File: src/rtl/fifo_param_flags_pkg.sv
// Shared types and helpers for the parameterised FIFO and its interface.
package fifo_pkg;

    // Ceiling log2 used to size pointers and counters from DEPTH.
    function automatic int clog2(input int value);
        int result;
        int remain;
        result = 0;
        remain = value - 1;
        while (remain > 0) begin
            result = result + 1;
            remain = remain >> 1;
        end
        return result;
    endfunction

    // Default geometry of the DUV slot; the typedefs below match it.
    localparam int DEFAULT_WIDTH = 8;
    localparam int DEFAULT_DEPTH = 32;
    localparam int AW            = clog2(DEFAULT_DEPTH);

    // Word count needs one extra bit so that DEPTH itself is representable.
    typedef logic [AW:0]   fifo_cnt_t;
    typedef logic [AW-1:0] fifo_ptr_t;

    // Read-side presentation mode.
    typedef enum logic {
        MODE_STD  = 1'b0,
        MODE_FWFT = 1'b1
    } fifo_mode_e;

endpackage

File: src/rtl/fifo_param_flags_if.sv
// Handshake and status bundle between a FIFO user (master) and the FIFO (slave).
interface fifo_if
    import fifo_pkg::*;
#(
    parameter int WIDTH = 8,
    parameter int DEPTH = 32
);
    localparam int IF_AW = clog2(DEPTH);

    logic [WIDTH-1:0] DATA_IN;
    logic             WRITE;
    logic             READ;
    logic             CLR_ERR;
    logic [WIDTH-1:0] DATA_OUT;
    logic             DATA_VALID;
    logic [IF_AW:0]   USE_DW;
    logic             F_EMPTY_N;
    logic             F_FULL_N;
    logic             F_AEMPTY_N;
    logic             F_AFULL_N;
    logic             OVERFLOW;
    logic             UNDERFLOW;

    modport master (
        output DATA_IN, WRITE, READ, CLR_ERR,
        input  DATA_OUT, DATA_VALID, USE_DW,
        input  F_EMPTY_N, F_FULL_N, F_AEMPTY_N, F_AFULL_N,
        input  OVERFLOW, UNDERFLOW
    );

    modport slave (
        input  DATA_IN, WRITE, READ, CLR_ERR,
        output DATA_OUT, DATA_VALID, USE_DW,
        output F_EMPTY_N, F_FULL_N, F_AEMPTY_N, F_AFULL_N,
        output OVERFLOW, UNDERFLOW
    );

endinterface

File: src/rtl/fifo_param_flags_mem_rf.sv
// DEPTH x WIDTH register file: one synchronous write port, one asynchronous read port.
module fifo_mem_rf
    import fifo_pkg::*;
#(
    parameter int WIDTH = 8,
    parameter int DEPTH = 32
) (
    input  logic                       clk,
    input  logic                       we,
    input  logic [clog2(DEPTH)-1:0]    waddr,
    input  logic [WIDTH-1:0]           wdata,
    input  logic [clog2(DEPTH)-1:0]    raddr,
    output logic [WIDTH-1:0]           rdata
);

    logic [WIDTH-1:0] mem [DEPTH];

    // Storage is deliberately not reset; only the pointers define what is valid.
    always_ff @(posedge clk) begin
        if (we) begin
            mem[waddr] <= wdata;
        end
    end

    assign rdata = mem[raddr];

endmodule

File: src/rtl/fifo_param_flags.sv
// Parameterised synchronous FIFO with programmable almost flags, sticky
// overflow/underflow errors and optional first-word-fall-through reads.
module fifo_param_flags
    import fifo_pkg::*;
#(
    parameter int WIDTH    = 8,
    parameter int DEPTH    = 32,
    parameter int AF_LEVEL = DEPTH - 4,
    parameter int AE_LEVEL = 4,
    parameter int FWFT     = 0
) (
    input logic   CLOCK,
    input logic   RESET,
    fifo_if.slave bus
);

    localparam int              PAW       = clog2(DEPTH);
    localparam fifo_mode_e      MODE      = (FWFT == 1) ? MODE_FWFT : MODE_STD;
    localparam logic [PAW:0]    DEPTH_CNT = (PAW + 1)'(DEPTH);
    localparam logic [PAW:0]    AF_CNT    = (PAW + 1)'(AF_LEVEL);
    localparam logic [PAW:0]    AE_CNT    = (PAW + 1)'(AE_LEVEL);
    localparam logic [PAW:0]    CNT_ONE   = (PAW + 1)'(1);
    localparam logic [PAW-1:0]  PTR_ONE   = PAW'(1);

    // Elaboration-time parameter sanity checks.
    if ((DEPTH < 4) || ((DEPTH & (DEPTH - 1)) != 0)) begin : g_bad_depth
        $error("fifo_param_flags: DEPTH must be a power of 2 and >= 4");
    end
    if (WIDTH < 1) begin : g_bad_width
        $error("fifo_param_flags: WIDTH must be >= 1");
    end
    if (!((AE_LEVEL > 0) && (AE_LEVEL < AF_LEVEL) && (AF_LEVEL < DEPTH))) begin : g_bad_levels
        $error("fifo_param_flags: need 0 < AE_LEVEL < AF_LEVEL < DEPTH");
    end
    if ((FWFT != 0) && (FWFT != 1)) begin : g_bad_fwft
        $error("fifo_param_flags: FWFT must be 0 or 1");
    end

    logic [PAW-1:0]   wr_ptr;
    logic [PAW-1:0]   rd_ptr;
    logic [PAW:0]     use_dw;
    logic [PAW:0]     cnt_next;
    logic             empty_n;
    logic             full_n;
    logic             aempty_n;
    logic             afull_n;
    logic             overflow_q;
    logic             underflow_q;
    logic [WIDTH-1:0] rdata;
    logic [WIDTH-1:0] data_q;
    logic             valid_q;
    logic             rd_acc;
    logic             wr_acc;

    // Accept decisions and next count; a read frees the slot a full-time write needs.
    always_comb begin
        rd_acc   = bus.READ & empty_n;
        wr_acc   = bus.WRITE & (full_n | rd_acc);
        cnt_next = use_dw;
        if (wr_acc && !rd_acc) begin
            cnt_next = use_dw + CNT_ONE;
        end else if (rd_acc && !wr_acc) begin
            cnt_next = use_dw - CNT_ONE;
        end
    end

    // Pointers, count and flags; flags come from the next count so they track USE_DW.
    always_ff @(posedge CLOCK) begin
        if (RESET) begin
            wr_ptr   <= '0;
            rd_ptr   <= '0;
            use_dw   <= '0;
            empty_n  <= 1'b0;
            full_n   <= 1'b1;
            aempty_n <= 1'b0;
            afull_n  <= 1'b1;
        end else begin
            if (wr_acc) begin
                wr_ptr <= wr_ptr + PTR_ONE;
            end
            if (rd_acc) begin
                rd_ptr <= rd_ptr + PTR_ONE;
            end
            use_dw   <= cnt_next;
            empty_n  <= (cnt_next != '0);
            full_n   <= (cnt_next != DEPTH_CNT);
            aempty_n <= (cnt_next > AE_CNT);
            afull_n  <= (cnt_next < AF_CNT);
        end
    end

    // Sticky error flags; a new error event beats a simultaneous clear.
    always_ff @(posedge CLOCK) begin
        if (RESET) begin
            overflow_q  <= 1'b0;
            underflow_q <= 1'b0;
        end else begin
            if (bus.WRITE && !full_n && !rd_acc) begin
                overflow_q <= 1'b1;
            end else if (bus.CLR_ERR) begin
                overflow_q <= 1'b0;
            end
            if (bus.READ && !empty_n) begin
                underflow_q <= 1'b1;
            end else if (bus.CLR_ERR) begin
                underflow_q <= 1'b0;
            end
        end
    end

    // Registered read path used in standard mode: one cycle from accepted READ to data.
    always_ff @(posedge CLOCK) begin
        if (RESET) begin
            data_q  <= '0;
            valid_q <= 1'b0;
        end else begin
            valid_q <= rd_acc;
            if (rd_acc) begin
                data_q <= rdata;
            end
        end
    end

    fifo_mem_rf #(
        .WIDTH (WIDTH),
        .DEPTH (DEPTH)
    ) u_mem (
        .clk   (CLOCK),
        .we    (wr_acc),
        .waddr (wr_ptr),
        .wdata (bus.DATA_IN),
        .raddr (rd_ptr),
        .rdata (rdata)
    );

    assign bus.DATA_OUT   = (MODE == MODE_FWFT) ? rdata   : data_q;
    assign bus.DATA_VALID = (MODE == MODE_FWFT) ? empty_n : valid_q;
    assign bus.USE_DW     = use_dw;
    assign bus.F_EMPTY_N  = empty_n;
    assign bus.F_FULL_N   = full_n;
    assign bus.F_AEMPTY_N = aempty_n;
    assign bus.F_AFULL_N  = afull_n;
    assign bus.OVERFLOW   = overflow_q;
    assign bus.UNDERFLOW  = underflow_q;

endmodule
File: src/flat_wrapper.sv
// flat-port wrapper written by rule: the top's interface ports become plain ports
module fifo_param_flags_flat import fifo_pkg::*;
#(
    parameter int WIDTH    = 8,
    parameter int DEPTH    = 32,
    parameter int AF_LEVEL = DEPTH - 4,
    parameter int AE_LEVEL = 4,
    parameter int FWFT     = 0
)
  (CLOCK, RESET, bus_DATA_IN, bus_WRITE, bus_READ, bus_CLR_ERR, bus_DATA_OUT, bus_DATA_VALID, bus_USE_DW, bus_F_EMPTY_N, bus_F_FULL_N, bus_F_AEMPTY_N, bus_F_AFULL_N, bus_OVERFLOW, bus_UNDERFLOW);
  fifo_if #(.WIDTH(WIDTH), .DEPTH(DEPTH)) bus_i ();
  input logic CLOCK;
  input logic RESET;
  input wire logic [$bits(bus_i.DATA_IN)-1:0] bus_DATA_IN;
  input wire logic [$bits(bus_i.WRITE)-1:0] bus_WRITE;
  input wire logic [$bits(bus_i.READ)-1:0] bus_READ;
  input wire logic [$bits(bus_i.CLR_ERR)-1:0] bus_CLR_ERR;
  output wire logic [$bits(bus_i.DATA_OUT)-1:0] bus_DATA_OUT;
  output wire logic [$bits(bus_i.DATA_VALID)-1:0] bus_DATA_VALID;
  output wire logic [$bits(bus_i.USE_DW)-1:0] bus_USE_DW;
  output wire logic [$bits(bus_i.F_EMPTY_N)-1:0] bus_F_EMPTY_N;
  output wire logic [$bits(bus_i.F_FULL_N)-1:0] bus_F_FULL_N;
  output wire logic [$bits(bus_i.F_AEMPTY_N)-1:0] bus_F_AEMPTY_N;
  output wire logic [$bits(bus_i.F_AFULL_N)-1:0] bus_F_AFULL_N;
  output wire logic [$bits(bus_i.OVERFLOW)-1:0] bus_OVERFLOW;
  output wire logic [$bits(bus_i.UNDERFLOW)-1:0] bus_UNDERFLOW;
  assign bus_i.DATA_IN = bus_DATA_IN;
  assign bus_i.WRITE = bus_WRITE;
  assign bus_i.READ = bus_READ;
  assign bus_i.CLR_ERR = bus_CLR_ERR;
  assign bus_DATA_OUT = bus_i.DATA_OUT;
  assign bus_DATA_VALID = bus_i.DATA_VALID;
  assign bus_USE_DW = bus_i.USE_DW;
  assign bus_F_EMPTY_N = bus_i.F_EMPTY_N;
  assign bus_F_FULL_N = bus_i.F_FULL_N;
  assign bus_F_AEMPTY_N = bus_i.F_AEMPTY_N;
  assign bus_F_AFULL_N = bus_i.F_AFULL_N;
  assign bus_OVERFLOW = bus_i.OVERFLOW;
  assign bus_UNDERFLOW = bus_i.UNDERFLOW;
  fifo_param_flags #(.WIDTH(WIDTH), .DEPTH(DEPTH), .AF_LEVEL(AF_LEVEL), .AE_LEVEL(AE_LEVEL), .FWFT(FWFT)) u_core (.CLOCK(CLOCK), .RESET(RESET), .bus(bus_i));
endmodule
File: config.mk
export PLATFORM = ihp-sg13g2
export DESIGN_NAME = fifo_param_flags_flat
export DESIGN_NICKNAME = d
export VERILOG_FILES = /design/src/rtl/fifo_param_flags_pkg.sv /design/src/rtl/fifo_param_flags_if.sv /design/src/rtl/fifo_param_flags_mem_rf.sv /design/src/rtl/fifo_param_flags.sv /design/src/flat_wrapper.sv
export SDC_FILE = /design/constraint.sdc
export NUM_CORES = 1
export LEC_CHECK = 0
export ABC_CLOCK_PERIOD_IN_PS = 1190
export BUFFER_PORTS_ARGS = -buffer_cell sg13g2_buf_4
export CAP_MARGIN = 20
export CORE_UTILIZATION = 56
export CTS_BUF_LIST = sg13g2_buf_8
export DETAILED_ROUTE_END_ITERATION = 8
export HOLD_SLACK_MARGIN = 0.15
export MAX_ROUTING_LAYER = Metal4
export PLACE_DENSITY = 0.85
export SETUP_SLACK_MARGIN = 0.1
export SYNTH_ARGS = -nofsm -noshare
export SYNTH_HDL_FRONTEND = slang
export SYNTH_SLANG_ARGS = --single-unit
File: constraint.sdc
create_clock -name CLOCK -period 1.19 [get_ports CLOCK]
set_input_delay 0.238 -clock CLOCK [delete_from_list [all_inputs] [get_ports CLOCK]]
set_output_delay 0.238 -clock CLOCK [all_outputs]
set_load 0.1 [all_outputs]
# Word-level counts from Yosys, hierarchy flattened
# Memory sizes are Yosys's and may differ from the RTL's. A register that Yosys moved wholly into a read port is not among the register bits.
# Index checks and enable logic that the tools add are counted.
[op_classes] addsub=4 n_lt_le_gt_ge=2 eq_ne=1 muxes=7 bitwise=3 n_reduce_logical=12
[op_table] op="6-bit 2-to-1 mux" n=2
[op_table] op="5-bit by 1-bit adder with 5-bit output (second input constant)" n=2
[op_table] op="6-bit by 1-bit adder with 6-bit output (second input constant)" n=1
[op_table] op="6-bit by 3-bit greater-than comparator with 1-bit output (second input constant)" n=1
[op_table] op="6-bit by 5-bit less-than comparator with 1-bit output (second input constant)" n=1
[op_table] op="6-bit inequality test (second input constant)" n=1
[op_table] op="6-bit nonzero test" n=1
[op_table] op="6-bit by 1-bit subtractor with 6-bit output (second input constant)" n=1
[op_table] op="1-bit logical AND" n=5
[op_table] op="1-bit 2-to-1 mux" n=5
[op_table] op="1-bit zero test" n=4
[op_table] op="2-bit nonzero test" n=2
[op_table] op="1-bit bitwise AND" n=2
[op_table] op="1-bit OR" n=1
[word_totals] register_bits=23 mem_bits_rw=256 inputBits=13 output_inout_bits=21 n_memories=1
[memory_table] memory="u_core.u_mem.mem" words=32 width=8 rd=1 rd_ports_with_merged_regs=1 wr=1 line_no="fifo_param_flags_mem_rf.sv:16" text="logic [WIDTH-1:0] mem [DEPTH];"

# Depth between registers and ports, before layout
[depth] depth_word=8 depth_mapped=8 depth_no_buf=6

# Cells and area by module
# From an unflattened synthesis, not the netlist that was laid out.
[hier_totals] cells_unflattened=1044 area_unflattened_um2=25691.1
[by_module_without_submodules] mod="fifo_mem_rf" instances=1 cells_each=878 area_each_um2=22875.3 seq_area_each_um2=12541.1
[by_module_without_submodules] mod="fifo_param_flags" instances=1 cells_each=166 area_each_um2=2815.8 seq_area_each_um2=1518.7

# Worst setup path after synthesis
# No wires, ideal clock.
[synth_path] path_type="register -> register" startpoint="register u_core.empty_n (netlist: u_core.bus.F_EMPTY_N)" endpoint="memory u_core.u_mem.mem[23][0]" t_arrival_ps=1405 required_time_ps=1068 path_slack_ps=-337 stages_incl_launch_ff=9 path_buffers=3 cell_sequence="dfrbpq_1 a21o_1 nand3_1 buf_2 or2_1 buf_2 nor2_1 buf_4 mux2_1"
[synth_between] elab_chain_len=5
[synth_rtl] element="start: declaration" line_no="fifo_param_flags.sv:43" text="logic empty_n;"
[synth_rtl] element="start signal: assignment" line_no="fifo_param_flags.sv:85" text="empty_n <= (cnt_next != '0);"
[synth_rtl] element="1-bit bitwise AND" line_no="fifo_param_flags.sv:57" text="rd_acc = bus.READ & empty_n;"
[synth_rtl] element="1-bit OR" line_no="fifo_param_flags.sv:58" text="wr_acc = bus.WRITE & (full_n | rd_acc);"
[synth_rtl] element="1-bit bitwise AND" line_no="fifo_param_flags.sv:58"
[synth_rtl] element="1-bit 2-to-1 mux" line_no="fifo_param_flags_mem_rf.sv:20" text="if (we) begin"
[synth_rtl] element="1-bit 2-to-1 mux (implied by the code)" line_no="fifo_param_flags_mem_rf.sv:21" text="mem[waddr] <= wdata;"
[synth_rtl] element="end: declaration" line_no="fifo_param_flags_mem_rf.sv:16"
# No other way between the ends.

==> results.cfg <==
[outcome]
run_status = finished with violations
violations = negative setup slack

[grt]
grt_use_total_pct = 13.6
grt_pass1_wl_um = 69200
grt_pass1_vias = 9306
grt_overflow = 0
antenna_found_initial = 0
grt_max_degree = 9

[min_path]
holdCritStartpoint = bus_CLR_ERR
worstHoldPathType = input port to flip-flop

[detailed_routing]
ant_nets = 0
vias_per_cell = 6.00
metal3_length_um = 19500
drt-total-wl_um = 45600
dr.pass1.iters = 4
wl_metal4_um = 1260
dr_total_vias = 8685
drc = 0
drt_iter0_drc = 419
routedWlPerCell_um = 31.5
wl_metal2_um = 24800

[sta]
fin_ws_ns = -0.154
setup_viol = 72
drv_slew = 0
fmax_ghz = 0.744
finClkSkew_ns = 0.0127
drv_fanout = 0
period_needed_ns = 1.34
hold_viol = 0
post-route-period-util_pct = 113
grt_setup_unrepaired = yes
maxSlewHeadroom_pct = 89.2
setup_tns_ns = -1.64
tightest_slew_ns = 0.270

[synthesis]
ys_warn_count = 1
netlist_instances = 986
yosysTopAreaCell = dfrbpq_1
ys_top_cells_by_count = mux2_1, dfrbpq_1, nor2_1, mux4_1, buf_1
synth_area_leaders = dfrbpq_1, mux2_1, mux4_1
syn_area_per_cell_um2 = 25.4
synth_ff_type = dfrbpq_1
synth.most_common_cell = mux2_1
ys_seq_area_share_pct = 56.2
synth_cell_types = 38
synth-seq-cells = 287
syn_area_um2 = 25000
synth_top_area_share_pct = 56.2

[worst_setup_path]
crit_cells = 7
start_kind = flip-flop
r2r_slack_ns = -0.15
critPathLaunch = u_core.rd_ptr[0]
cp_top_family = multiplexers
r2r_start = u_core.rd_ptr[0]
slowest_stage = mux4_1
cp-end-kind = flip-flop
r2r-end = u_core.bus.DATA_OUT[0]
cp_max_fo = 8
required_ns = 1.34
crit_buf_inv = 3
crit_chain = buf_8 > buf_16 > buf_16 > mux4_1 > mux2_1 > o21ai_1 > a221oi_1
slowest_delay_ns = 0.28
critPathKind = flip-flop to flip-flop
r2r_cells = 7
crit_end = u_core.bus.DATA_OUT[0]
crit_top_cell = buf_16
worstPathArrival_ns = 1.50

[finish]
fin_nets = 1458
antenna_cells = 0
area_growth_pct = 22.2
finalInstanceArea_um2 = 30600
drive_gt1_share_pct = 19.1

[die]
row_count = 55
num_tap_cells = 0
start_util_pct = 57.1
die_area_um2 = 60700
num_io_pins = 34
die_h_um = 246
coreArea_um2 = 43800
die_w_um = 246

[placed_design]
dpl_cell_area_um2 = 28600
gp_congestion = 0.593
port_buffers = 33
pre_cts_slack_ns = -0.202
dpl.hpwl_um = 32800

[cts]
cts_made_buffers = 45
cts_hold_buf = 0
clk_pin_slew_ns = 0.03
h-tree-depth = 3
cts_tree = built
cts.path.max_buffers = 3
cts_sinks = 287
cts-root-buf = buf_8
clk_latency_ns = 0.29

[pwr]
ir_drop_v = 0.0118
p_per_area_nw_per_um2 = 728
p_leak_nw = 1070

[flow_run]
drv_cap = 0
[registers in the layout, indices dropped and copies added (netlist names)]
signal                 cells
u_core.bus.USE_DW          6
u_core.bus.F_AFULL_N       1
u_core.bus.F_EMPTY_N       1
u_core.bus.DATA_OUT        8
u_core.bus.F_FULL_N        1
u_core.wr_ptr              5
u_core.bus.F_AEMPTY_N      1
u_core.bus.UNDERFLOW       1
u_core.bus.DATA_VALID      1
u_core.u_mem.mem         256
u_core.bus.OVERFLOW        1
u_core.rd_ptr              5
[power breakdown]
part | switching [mW] | internal [mW]
combinational | 1.29 | 1.49
clock | 2.38 | 3.03
sequential | 0.252 | 13.8
total | 3.92 | 18.4
[metrics by stage]
step	hold WS [ns]	power (mW)	instances	utilization (%)
4_1_cts	0.158	22.1	1434	69.1
5_1_grt	0.163	22.8	1448	69.8
2_1_floorplan	0.298	16.0	1272	-
6_report	0.175	22.3	1448	69.8
3_3_place_gp	0.297	16.6	1370	65.2
3_5_place_dp	0.309	16.7	1370	65.2
[worst reg2reg max path: stages, from the launching register on]
cell and delay (ns):
dfrbpq_2 0.24, buf_8 0.10, buf_16 0.09, buf_16 0.08, mux4_1 0.28, mux2_1 0.15, o21ai_1 0.14, a221oi_1 0.12
[how the worst min path moves through the flow]
stage	cells past startpoint	slack, ns	to
3_3_place_gp	2	0.30	u_core.bus.OVERFLOW
4_1_cts	3	0.16	u_core.bus.UNDERFLOW
5_1_grt	3	0.16	u_core.bus.UNDERFLOW
6_report	3	0.18	u_core.bus.UNDERFLOW
2_1_floorplan	1	0.30	u_core.u_mem.mem[27][2]
3_5_place_dp	2	0.31	u_core.bus.UNDERFLOW
[area by class of cell]
class	count	area, um2
Clock buffer	49	1160
Clock inverter	1	5.44
Fill cell	1740	13200
Inverter	13	78.0
Multi-Input combinational cell	580	9920
Sequential cell	287	14100
Tie cell	287	2080
Timing Repair Buffer	231	3270
[what timing repair did]
action                                  in CTS  in global routing
setup buffers                               14                 14
gates resized for setup                     63                 31
endpoints found under the setup margin     278                280
pin swaps                                   31                 25
[routing by layer]
layer   global-route usage (%)  vias up  part of all wire (%)
Metal5                       -        -                     0
Metal1                       -     4459                     -
Metal3                    15.2      186                    43
Metal4                   0.186        0                   2.8
Metal2                    24.9     4040                    54
[cell usage in the layout, fill, tap and decap left out, types with 8 or more instances in the layout]
cell type,Yosys,routed
buf_2,34,32
xnor2_1,8,8
o21ai_1,24,24
mux4_1,57,57
nand2_1,30,12
nor3_1,14,8
inv_1,12,12
nand2_2,4,22
nor4_2,2,8
nor2_1,60,40
dfrbpq_1,287,277
tiehi,1,287
mux2_1,290,289
a21oi_1,13,8
dfrbpq_2,0,10
buf_4,21,43
buf_16,3,8
nand3_1,12,12
buf_8,10,105
buf_1,37,92
nor3_2,3,9
nor2_2,3,23
nand2b_1,12,11
[cells by family after synthesis]
logic type	after synthesis	synth area share, %
other	1	0.0290
xor gates and xnor gates	14	0.812
AOI/OAI and AO/OA	50	2.04
buffers and inverters	118	5.30
and+or+nand+nor	169	5.93
muxes	347	29.7
DFF	287	56.2
Power figures use the tool's default switching activity.
